<file path="src/rtl/dds_phase_gen.sv">
// Phase accumulator and tuning-word generator for the DDS sine look-up stage.
// It supports a fixed FTW or a linear upward FTW sweep, either single or repeating.
module dds_phase_gen #(
  parameter int ACC_W   = 32,
  parameter int ADDR_W  = 10,
  parameter int DWELL_W = 16
) (
  input  logic               CLK,
  input  logic               RST_N,
  input  logic               run,
  input  logic               cfg_valid,
  output logic               cfg_ready,
  input  logic [1:0]         cfg_mode,
  input  logic [ACC_W-1:0]   cfg_ftw_start,
  input  logic [ACC_W-1:0]   cfg_ftw_stop,
  input  logic [ACC_W-1:0]   cfg_ftw_step,
  input  logic [DWELL_W-1:0] cfg_dwell,
  input  logic [ACC_W-1:0]   cfg_phase_off,
  input  logic               cfg_phase_rst,
  output logic [ADDR_W-1:0]  phase_out,
  output logic               phase_valid,
  output logic               sweep_done,
  output logic               busy,
  output logic [1:0]         dbg_state,
  output logic [ACC_W-1:0]   dbg_ftw
);

  typedef enum logic [1:0] {
    S_IDLE  = 2'd0,
    S_FIXED = 2'd1,
    S_SWEEP = 2'd2,
    S_HOLD  = 2'd3
  } state_t;

  state_t              r_state;
  logic                r_cfg_ready;
  logic                r_busy;
  logic [ACC_W-1:0]    r_acc;
  logic [ACC_W-1:0]    r_ftw;
  logic [ACC_W-1:0]    r_off;
  logic [ACC_W-1:0]    r_start;
  logic [ACC_W-1:0]    r_stop;
  logic [ACC_W-1:0]    r_step;
  logic [DWELL_W-1:0]  r_dwell;
  logic [DWELL_W-1:0]  r_dwell_cnt;
  logic                r_repeat;
  logic                r_at_stop;
  logic [ADDR_W-1:0]   r_phase_out;
  logic                r_phase_valid;
  logic                r_sweep_done;

  state_t              w_next_state;
  logic                w_accept;
  logic                w_active;
  logic                w_is_sweep;
  logic                w_start_ge_stop;
  logic                w_dwell_end;
  logic [ACC_W:0]      w_sum;
  logic [ACC_W-1:0]    w_step_ftw;
  logic [ACC_W-1:0]    w_phase_sum;

  // Config handshake: a transfer happens on a rising edge where cfg_valid and
  // cfg_ready are both high; cfg_ready is low only while a sweep is running.
  assign w_accept        = cfg_valid && r_cfg_ready;
  assign w_active        = run && (r_state != S_IDLE) && !w_accept;
  assign w_is_sweep      = ((cfg_mode == 2'd1) || (cfg_mode == 2'd2)) && (cfg_ftw_step != '0);
  assign w_start_ge_stop = cfg_ftw_start >= cfg_ftw_stop;
  assign w_dwell_end     = r_dwell_cnt == r_dwell;
  // One bit wider so an overflowing step saturates to the stop word.
  assign w_sum           = {1'b0, r_ftw} + {1'b0, r_step};
  assign w_step_ftw      = (w_sum >= {1'b0, r_stop}) ? r_stop : w_sum[ACC_W-1:0];
  assign w_phase_sum     = r_acc + r_off;

  always_comb begin
    w_next_state = r_state;
    if (w_accept) begin
      if (!w_is_sweep)
        w_next_state = S_FIXED;
      else if (w_start_ge_stop && (cfg_mode == 2'd1))
        w_next_state = S_HOLD;
      else
        w_next_state = S_SWEEP;
    end else if (w_active && (r_state == S_SWEEP) && w_dwell_end && !r_at_stop &&
                 (w_step_ftw == r_stop) && !r_repeat) begin
      w_next_state = S_HOLD;
    end
  end

  always_ff @(posedge CLK or negedge RST_N) begin
    if (!RST_N) begin
      r_state       <= S_IDLE;
      r_cfg_ready   <= 1'b1;
      r_busy        <= 1'b0;
      r_acc         <= '0;
      r_ftw         <= '0;
      r_off         <= '0;
      r_start       <= '0;
      r_stop        <= '0;
      r_step        <= '0;
      r_dwell       <= '0;
      r_dwell_cnt   <= '0;
      r_repeat      <= 1'b0;
      r_at_stop     <= 1'b0;
      r_phase_out   <= '0;
      r_phase_valid <= 1'b0;
      r_sweep_done  <= 1'b0;
    end else begin
      r_state      <= w_next_state;
      r_busy       <= (w_next_state == S_FIXED) || (w_next_state == S_SWEEP);
      r_cfg_ready  <= (w_next_state != S_SWEEP);
      r_sweep_done <= 1'b0;
      if (w_accept) begin
        r_ftw         <= (w_is_sweep && w_start_ge_stop) ? cfg_ftw_stop : cfg_ftw_start;
        r_off         <= cfg_phase_off;
        r_start       <= cfg_ftw_start;
        r_stop        <= cfg_ftw_stop;
        r_step        <= cfg_ftw_step;
        r_dwell       <= cfg_dwell;
        r_dwell_cnt   <= '0;
        r_repeat      <= (cfg_mode == 2'd2);
        r_at_stop     <= w_is_sweep && w_start_ge_stop;
        r_sweep_done  <= w_is_sweep && w_start_ge_stop;
        r_phase_valid <= 1'b0;
        if (cfg_phase_rst)
          r_acc <= '0;
      end else if (w_active) begin
        r_phase_out   <= w_phase_sum[ACC_W-1 -: ADDR_W];
        r_acc         <= r_acc + r_ftw;
        r_phase_valid <= 1'b1;
        if (r_state == S_SWEEP) begin
          if (w_dwell_end) begin
            r_dwell_cnt <= '0;
            if (r_at_stop) begin
              // Repeating sweep: one full dwell at stop, then restart.
              if (r_start >= r_stop) begin
                r_ftw        <= r_stop;
                r_sweep_done <= 1'b1;
              end else begin
                r_ftw     <= r_start;
                r_at_stop <= 1'b0;
              end
            end else begin
              r_ftw <= w_step_ftw;
              if (w_step_ftw == r_stop) begin
                r_sweep_done <= 1'b1;
                r_at_stop    <= 1'b1;
              end
            end
          end else begin
            r_dwell_cnt <= r_dwell_cnt + DWELL_W'(1);
          end
        end
      end else begin
        r_phase_valid <= 1'b0;
      end
    end
  end

  assign cfg_ready   = r_cfg_ready;
  assign busy        = r_busy;
  assign phase_out   = r_phase_out;
  assign phase_valid = r_phase_valid;
  assign sweep_done  = r_sweep_done;
  assign dbg_state   = r_state;
  assign dbg_ftw     = r_ftw;

endmodule

</file>
<file path="config.mk">
export PLATFORM = asap7
export DESIGN_NAME = dds_phase_gen
export DESIGN_NICKNAME = d
export VERILOG_FILES = /design/src/rtl/dds_phase_gen.sv
export SDC_FILE = /design/constraint.sdc
export NUM_CORES = 1
export LEC_CHECK = 0
export BUFFER_PORTS_ARGS = -buffer_cell BUFx2_ASAP7_75t_R
export CAP_MARGIN = 20
export CORE_ASPECT_RATIO = 1.5
export CORE_MARGIN = 3
export CORE_UTILIZATION = 46
export CORNER = TC
export CTS_BUF_LIST = BUFx16f_ASAP7_75t_R
export DETAILED_ROUTE_END_ITERATION = 10
export PLACE_DENSITY = 0.7
export SLEW_MARGIN = 30
export SYNTH_ARGS = -nofsm -noshare
export SYNTH_HDL_FRONTEND = slang
export SYNTH_SLANG_ARGS = --single-unit
</file>
<file path="constraint.sdc">
# times in ps, capacitances in fF
create_clock -name CLK -period 1393 [get_ports CLK]
set_input_delay 278.6 -clock CLK [delete_from_list [all_inputs] [get_ports CLK]]
set_output_delay 278.6 -clock CLK [all_outputs]
set_load 3 [all_outputs]
</file>
# Word level (Yosys, flattened, before mapping)
# Cells that the tools add are included.
dict set report word_totals {
  mem_bits_rw 0
  latchBits 0
  n_memories 0
  input_bits 151
  romBits 0
  regBits 242
}
dict set report op_classes {
  shift 0
  n_bitwise 1
  n_addsub 4
  n_lt_le_gt_ge 3
  n_eq_ne 9
  div 0
  multipliers 0
  n_reduce_logical 25
  mux 32
}
# cell n
set op_table {}
lappend op_table {{$mux 32} 11}
lappend op_table {{$add 32x32->32} 2}
lappend op_table {{$ge 32x32->1} 2}
lappend op_table {{$mux 16} 4}
lappend op_table {{$add 32x32->33} 1}
lappend op_table {{$ge 33x32->1} 1}
lappend op_table {{$eq 32x32->1} 1}
lappend op_table {{$reduce_bool 32->1} 1}
lappend op_table {{$add 16x1->16 const B} 1}
lappend op_table {{$eq 16x16->1} 1}
lappend op_table {{$mux 1} 14}
lappend op_table {{$logic_and 1x1->1} 11}
lappend op_table {{$reduce_bool 2->1} 4}
lappend op_table {{$eq 2x2->1 const B} 3}
lappend op_table {{$mux 2} 3}
lappend op_table {{$reduce_and 2->1} 3}
lappend op_table {{$eq 2x1->1 const B} 2}
lappend op_table {{$ne 2x2->1 const B} 2}
lappend op_table {{$logic_not 1->1} 3}
lappend op_table {{$reduce_and 3->1} 1}
lappend op_table {{$logic_or 1x1->1} 2}
lappend op_table {{$not 1->1} 1}

# Depth between registers and ports, before layout
# Gate-level depths: netlist (run 1).
dict set report depth {
  word_depth 12
  ltp_mapped 17
}

# Worst setup path before layout (run 1)
# OpenSTA, ideal clock, no wires.
dict set report synth_path {
  kind {input-to-reg}
  start {in cfg_ftw_stop[30]}
  end {reg r_ftw[23] (netlist: dbg_ftw[23])}
  setup_time_ps 20.9
  cell_stages 14
  t_arrival_ps 668.1
  t_required_ps 1372.1
  path_buffers 2
  slack_ps 704.0
  path_cell_list {XNOR2x2 -> OA211x2 -> OA211x2 -> AO221x1 -> OR2x2 -> AO21x1 -> INVx1 -> AO211x2 -> NOR2x1 -> BUFx2 -> BUFx2 -> AO32x1 -> NAND2x1 -> OA222x2}
}
dict set report synth_between {
  elab_chain_len 4
}
# item line
set synth_lines {}
lappend synth_lines {{start: declaration} 15} ;# input logic [ACC_W-1:0] cfg_ftw_stop,
lappend synth_lines {{$ge 32x32->1} 67} ;# assign w_start_ge_stop = cfg_ftw_start >= cfg_ftw_stop;
lappend synth_lines {{$logic_and 1x1->1} 113} ;# r_ftw <= (w_is_sweep && w_start_ge_stop) ? cfg_ftw_stop : cfg_ftw_start;
lappend synth_lines {{$mux 32} 113}
lappend synth_lines {{$mux 32} 112} ;# if (w_accept) begin
lappend synth_lines {{end signal: assignment} 113}
lappend synth_lines {{end signal: assignment} 136} ;# r_ftw <= r_stop;
lappend synth_lines {{end signal: assignment} 139} ;# r_ftw <= r_start;
lappend synth_lines {{end: declaration} 39} ;# logic [ACC_W-1:0] r_ftw;
# Every way passes these cells.
# A chain may end at the register's enable or synchronous reset.

# Final worst setup path (run 1)
dict set report layout_path {
  start {in cfg_valid}
  end {reg r_ftw[0] (netlist: dbg_ftw[0])}
}
dict set report layout_between {
  elab_chain_len 5
  elab_cells_between_ends 8
}
# item line
set layout_lines {}
lappend layout_lines {{start: declaration} 11} ;# input logic cfg_valid,
lappend layout_lines {{$logic_and 1x1->1 *} 64} ;# assign w_accept = cfg_valid && r_cfg_ready;
lappend layout_lines {{$logic_not 1->1} 65} ;# assign w_active = run && (r_state != S_IDLE) && !w_accept;
lappend layout_lines {{$logic_and 1x1->1} 65}
lappend layout_lines {{$reduce_bool 2->1 (no source line)} --}
lappend layout_lines {{$reduce_and 3->1 (no source line)} --}
# Mark *: on every way between the ends. The rest lies on a longest branch, timed or not.

==> results.cfg, run 1 <==
[outcome]
status = finished clean

[sta]
relSlewSlack_pct = 33.87
rsz0062_at_grt = no
finalSetupViolations = 0
skew_ps = 9.184
worst_pin_slew_ps = 211.6
tns_ps = 0
fin_crit_sh_pct = 53.42
hold_viol_final = 0
maxSlewViolCount = 0
fmax_ghz = 1.344
fin_crit_ps = 744.1

[cts]
clk_transition_reported_paths_ps = 15
postCtsHoldBufs = 0
cts_max_level = 1
cts_resized = 0
clkLatencyLatePin_ps = 74
cts_setup_buffers = 0
cts.root.buffer_cell = BUFx16f
clock_sinks = 242
numCtsBuffers = 15
cts_tree = done
clk_path_buf_depth = 3

[finish]
drive_above_1_share_pct = 37.39
area_delta_synth_final_pct = 10.07
nFillCells = 3345
multi_input_area_um2 = 188.0
final_cells = 2843
seqCellArea_um2 = 91.74
fin_util_pct = 51.18
mostFrequentLayoutCells = DFFASRHQNx1 (242), TIEHIx1 (242), INVx1 (213)
nNetsFinal = 2759
antenna_cells = 0

[die]
die_y_um = 37.33
die_w_um = 26.88
dieArea_mm2 = 0.001003
io_pins = 199
fp.coreArea_um2 = 647.2
start_util_pct = 46.49
row_count = 115

[worst_setup_path]
critPathMaxFanout = 36
end_kind = flip-flop
worstSetupPathType = input pin to flip-flop
path_cells = BUFx2 > BUFx3 > NAND2x1 > NAND2x1 > OR3x1 > OR2x2 > AND2x2 > NOR2x1 > AO32x1 > NAND2x1 > OA222x2
critPathSlowestCell = NOR2x1
arrival_ps = 793
worst_path_largest_cell_delay_ps = 100
critPathMostFrequentCell = NAND2x1
cp.required_ps = 1442
worst_setup_path_start_kind = input pin

[synth]
syn_inst = 2276
synth_area_um2 = 300.9
async_flop_share_pct = 100.0
synth_cell_types = 46
yosysSeqAreaShare_pct = 30.49
synth_area_per_cell_um2 = 0.1322
ys_warn_count = 1
synth-seq-cells = 242
synth_flop_cell = DFFASRHQNx1

[placement]
gp_congestion = 0.6143
port_buffers = 198
placedCellCount = 2810
dp_hpwl_um = 6095

[route]
drt_first_iter_violations = 524
drtAntennaViolNets = 0
vias_per_cell = 7.965
drc_errors = 0
finalWirelength_um = 7742
wl_per_cell_um = 2.723
first_pass_iters = 4
vias = 22645

[power]
powerDensity_mw_per_mm2 = 5081
p_sw_mw = 0.7401
switching_share_pct = 43.98
pwr-share-clk_pct = 9.1
vdd_drop_max_mv = 1.858
cellLeakagePower_nw = 221.7
power.internal_mw = 0.9426
seqPwrFrac_pct = 22.0
p_total_mw = 1.683
power.share.combinational_pct = 68.9

[global_routing]
grt_overflow = 0
grt.total_usage_pct = 8.823
grt_pass1_vias = 20580
grt_pass1_wl_um = 11440
grt_max_degree = 135

[worst_hold_path]
min_path_type = flip-flop to flip-flop

[job]
drv_cap = 0
## cell usage after synthesis, types with 15 or more instances
library cell	n	area, µm²
BUFx2	143	10.42
OR3x1	44	3.849
OA211x2	76	8.865
XOR2x2	92	14.75
INVx1	212	9.273
OAI21x1	69	8.048
OAI22x1	22	3.208
AND2x2	74	6.474
AND3x1	73	6.386
AO22x1	24	3.149
AND4x1	22	2.245
AOI21x1	60	6.998
OA222x2	31	5.424
OR2x2	78	6.823
NOR2x1	121	10.59
OA22x2	15	2.187
MAJx2	84	11.02
OA21x2	123	12.55
DFFASRHQNx1	242	91.74
OR4x1	29	2.960
NAND2x1	168	14.70
AO21x1	211	18.46
XNOR2x2	121	19.41
AO221x1	20	2.916
AO32x1	34	3.966
## cells by family after synthesis
kind of cell,after synthesis,synth area share [%]
xor+xnor,216,11.53
other cells,1,0.01454
flops,242,30.49
fa+ha+maj,87,3.866
simple gates,631,18.92
compound gates,731,28.15
buf+inv,368,7.045
## critical path, delay by kind of cell
kind | cells | cell delay (ps)
and+or+nand+nor | 7 | 296
AOI/OAI and AO/OA | 2 | 111
buffers and inverters | 2 | 66
## state kept, by name, indices dropped and copies added, names as in the netlist, 2 cells and up
signal	count
dbg_ftw	32
dbg_state	2
phase_out	10
r_acc	32
r_dwell	16
r_dwell_cnt	16
r_off	32
r_start	32
r_step	32
r_stop	32
## through the flow
stage | area [µm²] | hold WS (ps) | setup WS (ps)
3_3_place_gp | 322.3 | 56.57 | 595.1
2_1_floorplan | 311.5 | 54.36 | 704.0
6_report | 331.2 | 56.16 | 648.9
5_1_grt | 331.2 | 57.77 | 636.7
3_5_place_dp | 322.9 | 56.74 | 592.2
4_1_cts | 328.8 | 56.26 | 655.3
## final timing paths
| check | from | to | slack [ps] | cells after the start |
|---|---|---|---|---|
| max | cfg_valid | dbg_ftw[0] | 649 | 11 |
| min | r_repeat | r_repeat | 56 | 1 |
| max reg2reg | dbg_ftw[1] | busy | 650 | 15 |
| min reg2reg | r_repeat | r_repeat | 56 | 1 |
| max in group asynchronous | RST_N | cfg_ready | 960 | 2 |
| min in group asynchronous | RST_N | r_off[3] | 206 | 1 |
## power groups by stage
| stage | clock (mW) | sequential (mW) | combinational, mW |
|---|---|---|---|
| after floorplan | 0 | 0.301 | 1.10 |
| after global placement | 0 | 0.370 | 1.13 |
| after detailed placement | 0 | 0.373 | 1.15 |
| after CTS | 0.155 | 0.369 | 1.15 |
| after global routing | 0.161 | 0.376 | 1.20 |
| final | 0.153 | 0.370 | 1.16 |
## routing by layer
layer | vias up | global-route usage (%) | wire [µm]
M1 | 8336 | - | -
M2 | 12679 | 17.66 | 2550
M3 | 1420 | 19.40 | 3986
M4 | 202 | 3.174 | 888
M5 | 8 | 2.323 | 312
M6 | 0 | 0.03606 | 3
M7 | - | 0.005521 | 0
## layout make-up
type / count / area share [%]
multi-input combinational: 1665 / 56.74
sequential: 242 / 27.70
timing repair buffer: 227 / 5.753
tie: 242 / 3.196
inverter: 212 / 2.800
tap: 230 / 2.025
clock buffer: 15 / 1.453
clock inverter: 10 / 0.3345
No activity file was read; power rests on OpenSTA's default activity.
==> inputs of run 2 (changes only) <==
Clock period 1393 ps to 710 ps, I/O delays scaled along.
==> results.cfg, run 2 (synthesized netlist as in run 1, its figures left out) <==
[worst_setup_path]
worst_setup_path_start_kind = flip-flop
critPathSlowestCell = DFFASRHQNx1
worst_path_largest_cell_delay_ps = 77
end_kind = flip-flop
cpLargestDelayFamily = simple AND/OR/NAND/NOR gates
crit_path_end = dbg_ftw[1]
r2r_end = dbg_ftw[1]
crit_cells = 16
critPathMaxFanout = 32
reg2reg_slack_ps = 39
r2r-start = r_step[0]
critPathBufInv = 1
worstSetupPathType = flip-flop to flip-flop
worst_r2r_path_depth = 16
crit_start = r_step[0]
cp.required_ps = 766
path_cells = NOR2x1 > FAx1 > MAJx2 > OA211x2 > OR4x1 > AO21x2 > OA211x2 > XNOR2x2 > AND3x1 > AND4x1 > AND5x1 > AND4x2 > OR3x2 > BUFx6f > AND3x1 > OA31x2
arrival_ps = 727

[cts]
clock_sinks = 242
cts_resized = 0
clkLatencyLatePin_ps = 73
cts_setup_buffers = 0
clk_path_buf_depth = 3
cts_max_level = 1
clk_transition_reported_paths_ps = 18
cts_tree = done
postCtsHoldBufs = 0
numCtsBuffers = 16
cts.root.buffer_cell = BUFx16f

[die]
dieArea_mm2 = 0.001003
start_util_pct = 46.49
die_w_um = 26.88
fp.coreArea_um2 = 647.2
row_count = 115
die_y_um = 37.33
io_pins = 199

[sta]
rsz0062_at_grt = no
worst_pin_slew_ps = 220.0
skew_ps = 7.687
fmax_ghz = 1.491
finalSetupViolations = 0
hold_viol_final = 0
fin_crit_ps = 670.5
tns_ps = 0
relSlewSlack_pct = 31.25
maxSlewViolCount = 0
fin_crit_sh_pct = 94.44

[global_routing]
grt_max_degree = 87
grt_pass1_vias = 20604
grt_overflow = 0
grt_pass1_wl_um = 11310
grt.total_usage_pct = 8.694

[power]
p_total_mw = 3.327
powerDensity_mw_per_mm2 = 10050
vdd_drop_max_mv = 4.002
cellLeakagePower_nw = 221.2

[route]
drtAntennaViolNets = 0
vias_per_cell = 7.938
top_layer_used = M5
wl_per_cell_um = 2.670
finalWirelength_um = 7614
wl_m3_um = 3922
first_pass_iters = 4
drc_errors = 0
drt_first_iter_violations = 557
vias = 22640
dr_wl_m4_um = 845
wl_m2_um = 2532

[finish]
antenna_cells = 0
nFillCells = 3289
mostFrequentLayoutCells = DFFASRHQNx1 (242), TIEHIx1 (242), INVx1 (216)
area_delta_synth_final_pct = 10.04
seqCellArea_um2 = 91.74
multi_input_area_um2 = 188.0
drive_above_1_share_pct = 37.49
nNetsFinal = 2766

[placement]
gp_congestion = 0.6258
dp_hpwl_um = 6110
port_buffers = 198

[worst_hold_path]
hold_path_depth = 1
min_path_type = flip-flop to flip-flop

[job]
drv_cap = 0

[outcome]
status = finished clean
run 2: area by class of cell:
cell class	instances	share of cell area, %
multi-input cells	1665	56.76
flip-flops and latches	242	27.70
repair buffers	233	5.570
tie cells	242	3.197
inverters	212	2.800
well taps	230	2.025
clock buffers	17	1.647
clock inverters	11	0.2994
run 2: per-layer routing:
layer	GRT usage, %	vias to the layer above
M2	17.47	12768
M7	0	-
M5	2.346	0
M1	-	8355
M3	19.08	1310
M4	3.075	207
M6	0	0
run 2: worst min path at each step:
stage | startpoint | endpoint
after floorplan | r_repeat | r_repeat
after global placement | r_repeat | r_repeat
after detailed placement | r_repeat | r_repeat
after CTS | r_repeat | r_repeat
after global routing | r_repeat | r_repeat
final | r_repeat | r_repeat
run 2: worst register-to-register path, delay by kind of cell, from the launching register on:
family | cells | stage delay (ps)
AOI/OAI and AO/OA | 4 | 152
xor gates and xnor gates | 1 | 34
adders and majority gates | 2 | 66
buffers and inverters | 1 | 35
DFF | 1 | 77
and+or+nand+nor | 8 | 291
run 2: power breakdown:
group | switching [mW] | internal [mW]
Clock | 0.159 | 0.171
Sequential | 0.199 | 0.500
Combinational | 1.10 | 1.20
Total | 1.46 | 1.87
run 2: through the flow:
stage / worst slack [ps] / hold WS (ps) / util (%) / cell area (µm²) / instances
finish: 39.46 / 56.27 / 51.16 / 331.1 / 2852
detailed placement: 48.40 / 56.42 / 50.07 / 324.1 / 2821
global placement: 59.96 / 56.29 / 50.07 / 324.1 / 2821
CTS: 45.68 / 56.00 / 51.07 / 330.5 / 2849
global route: 26.20 / 56.71 / 51.16 / 331.1 / 2852
floorplan: 73.75 / 54.36 / - / 311.5 / 2517
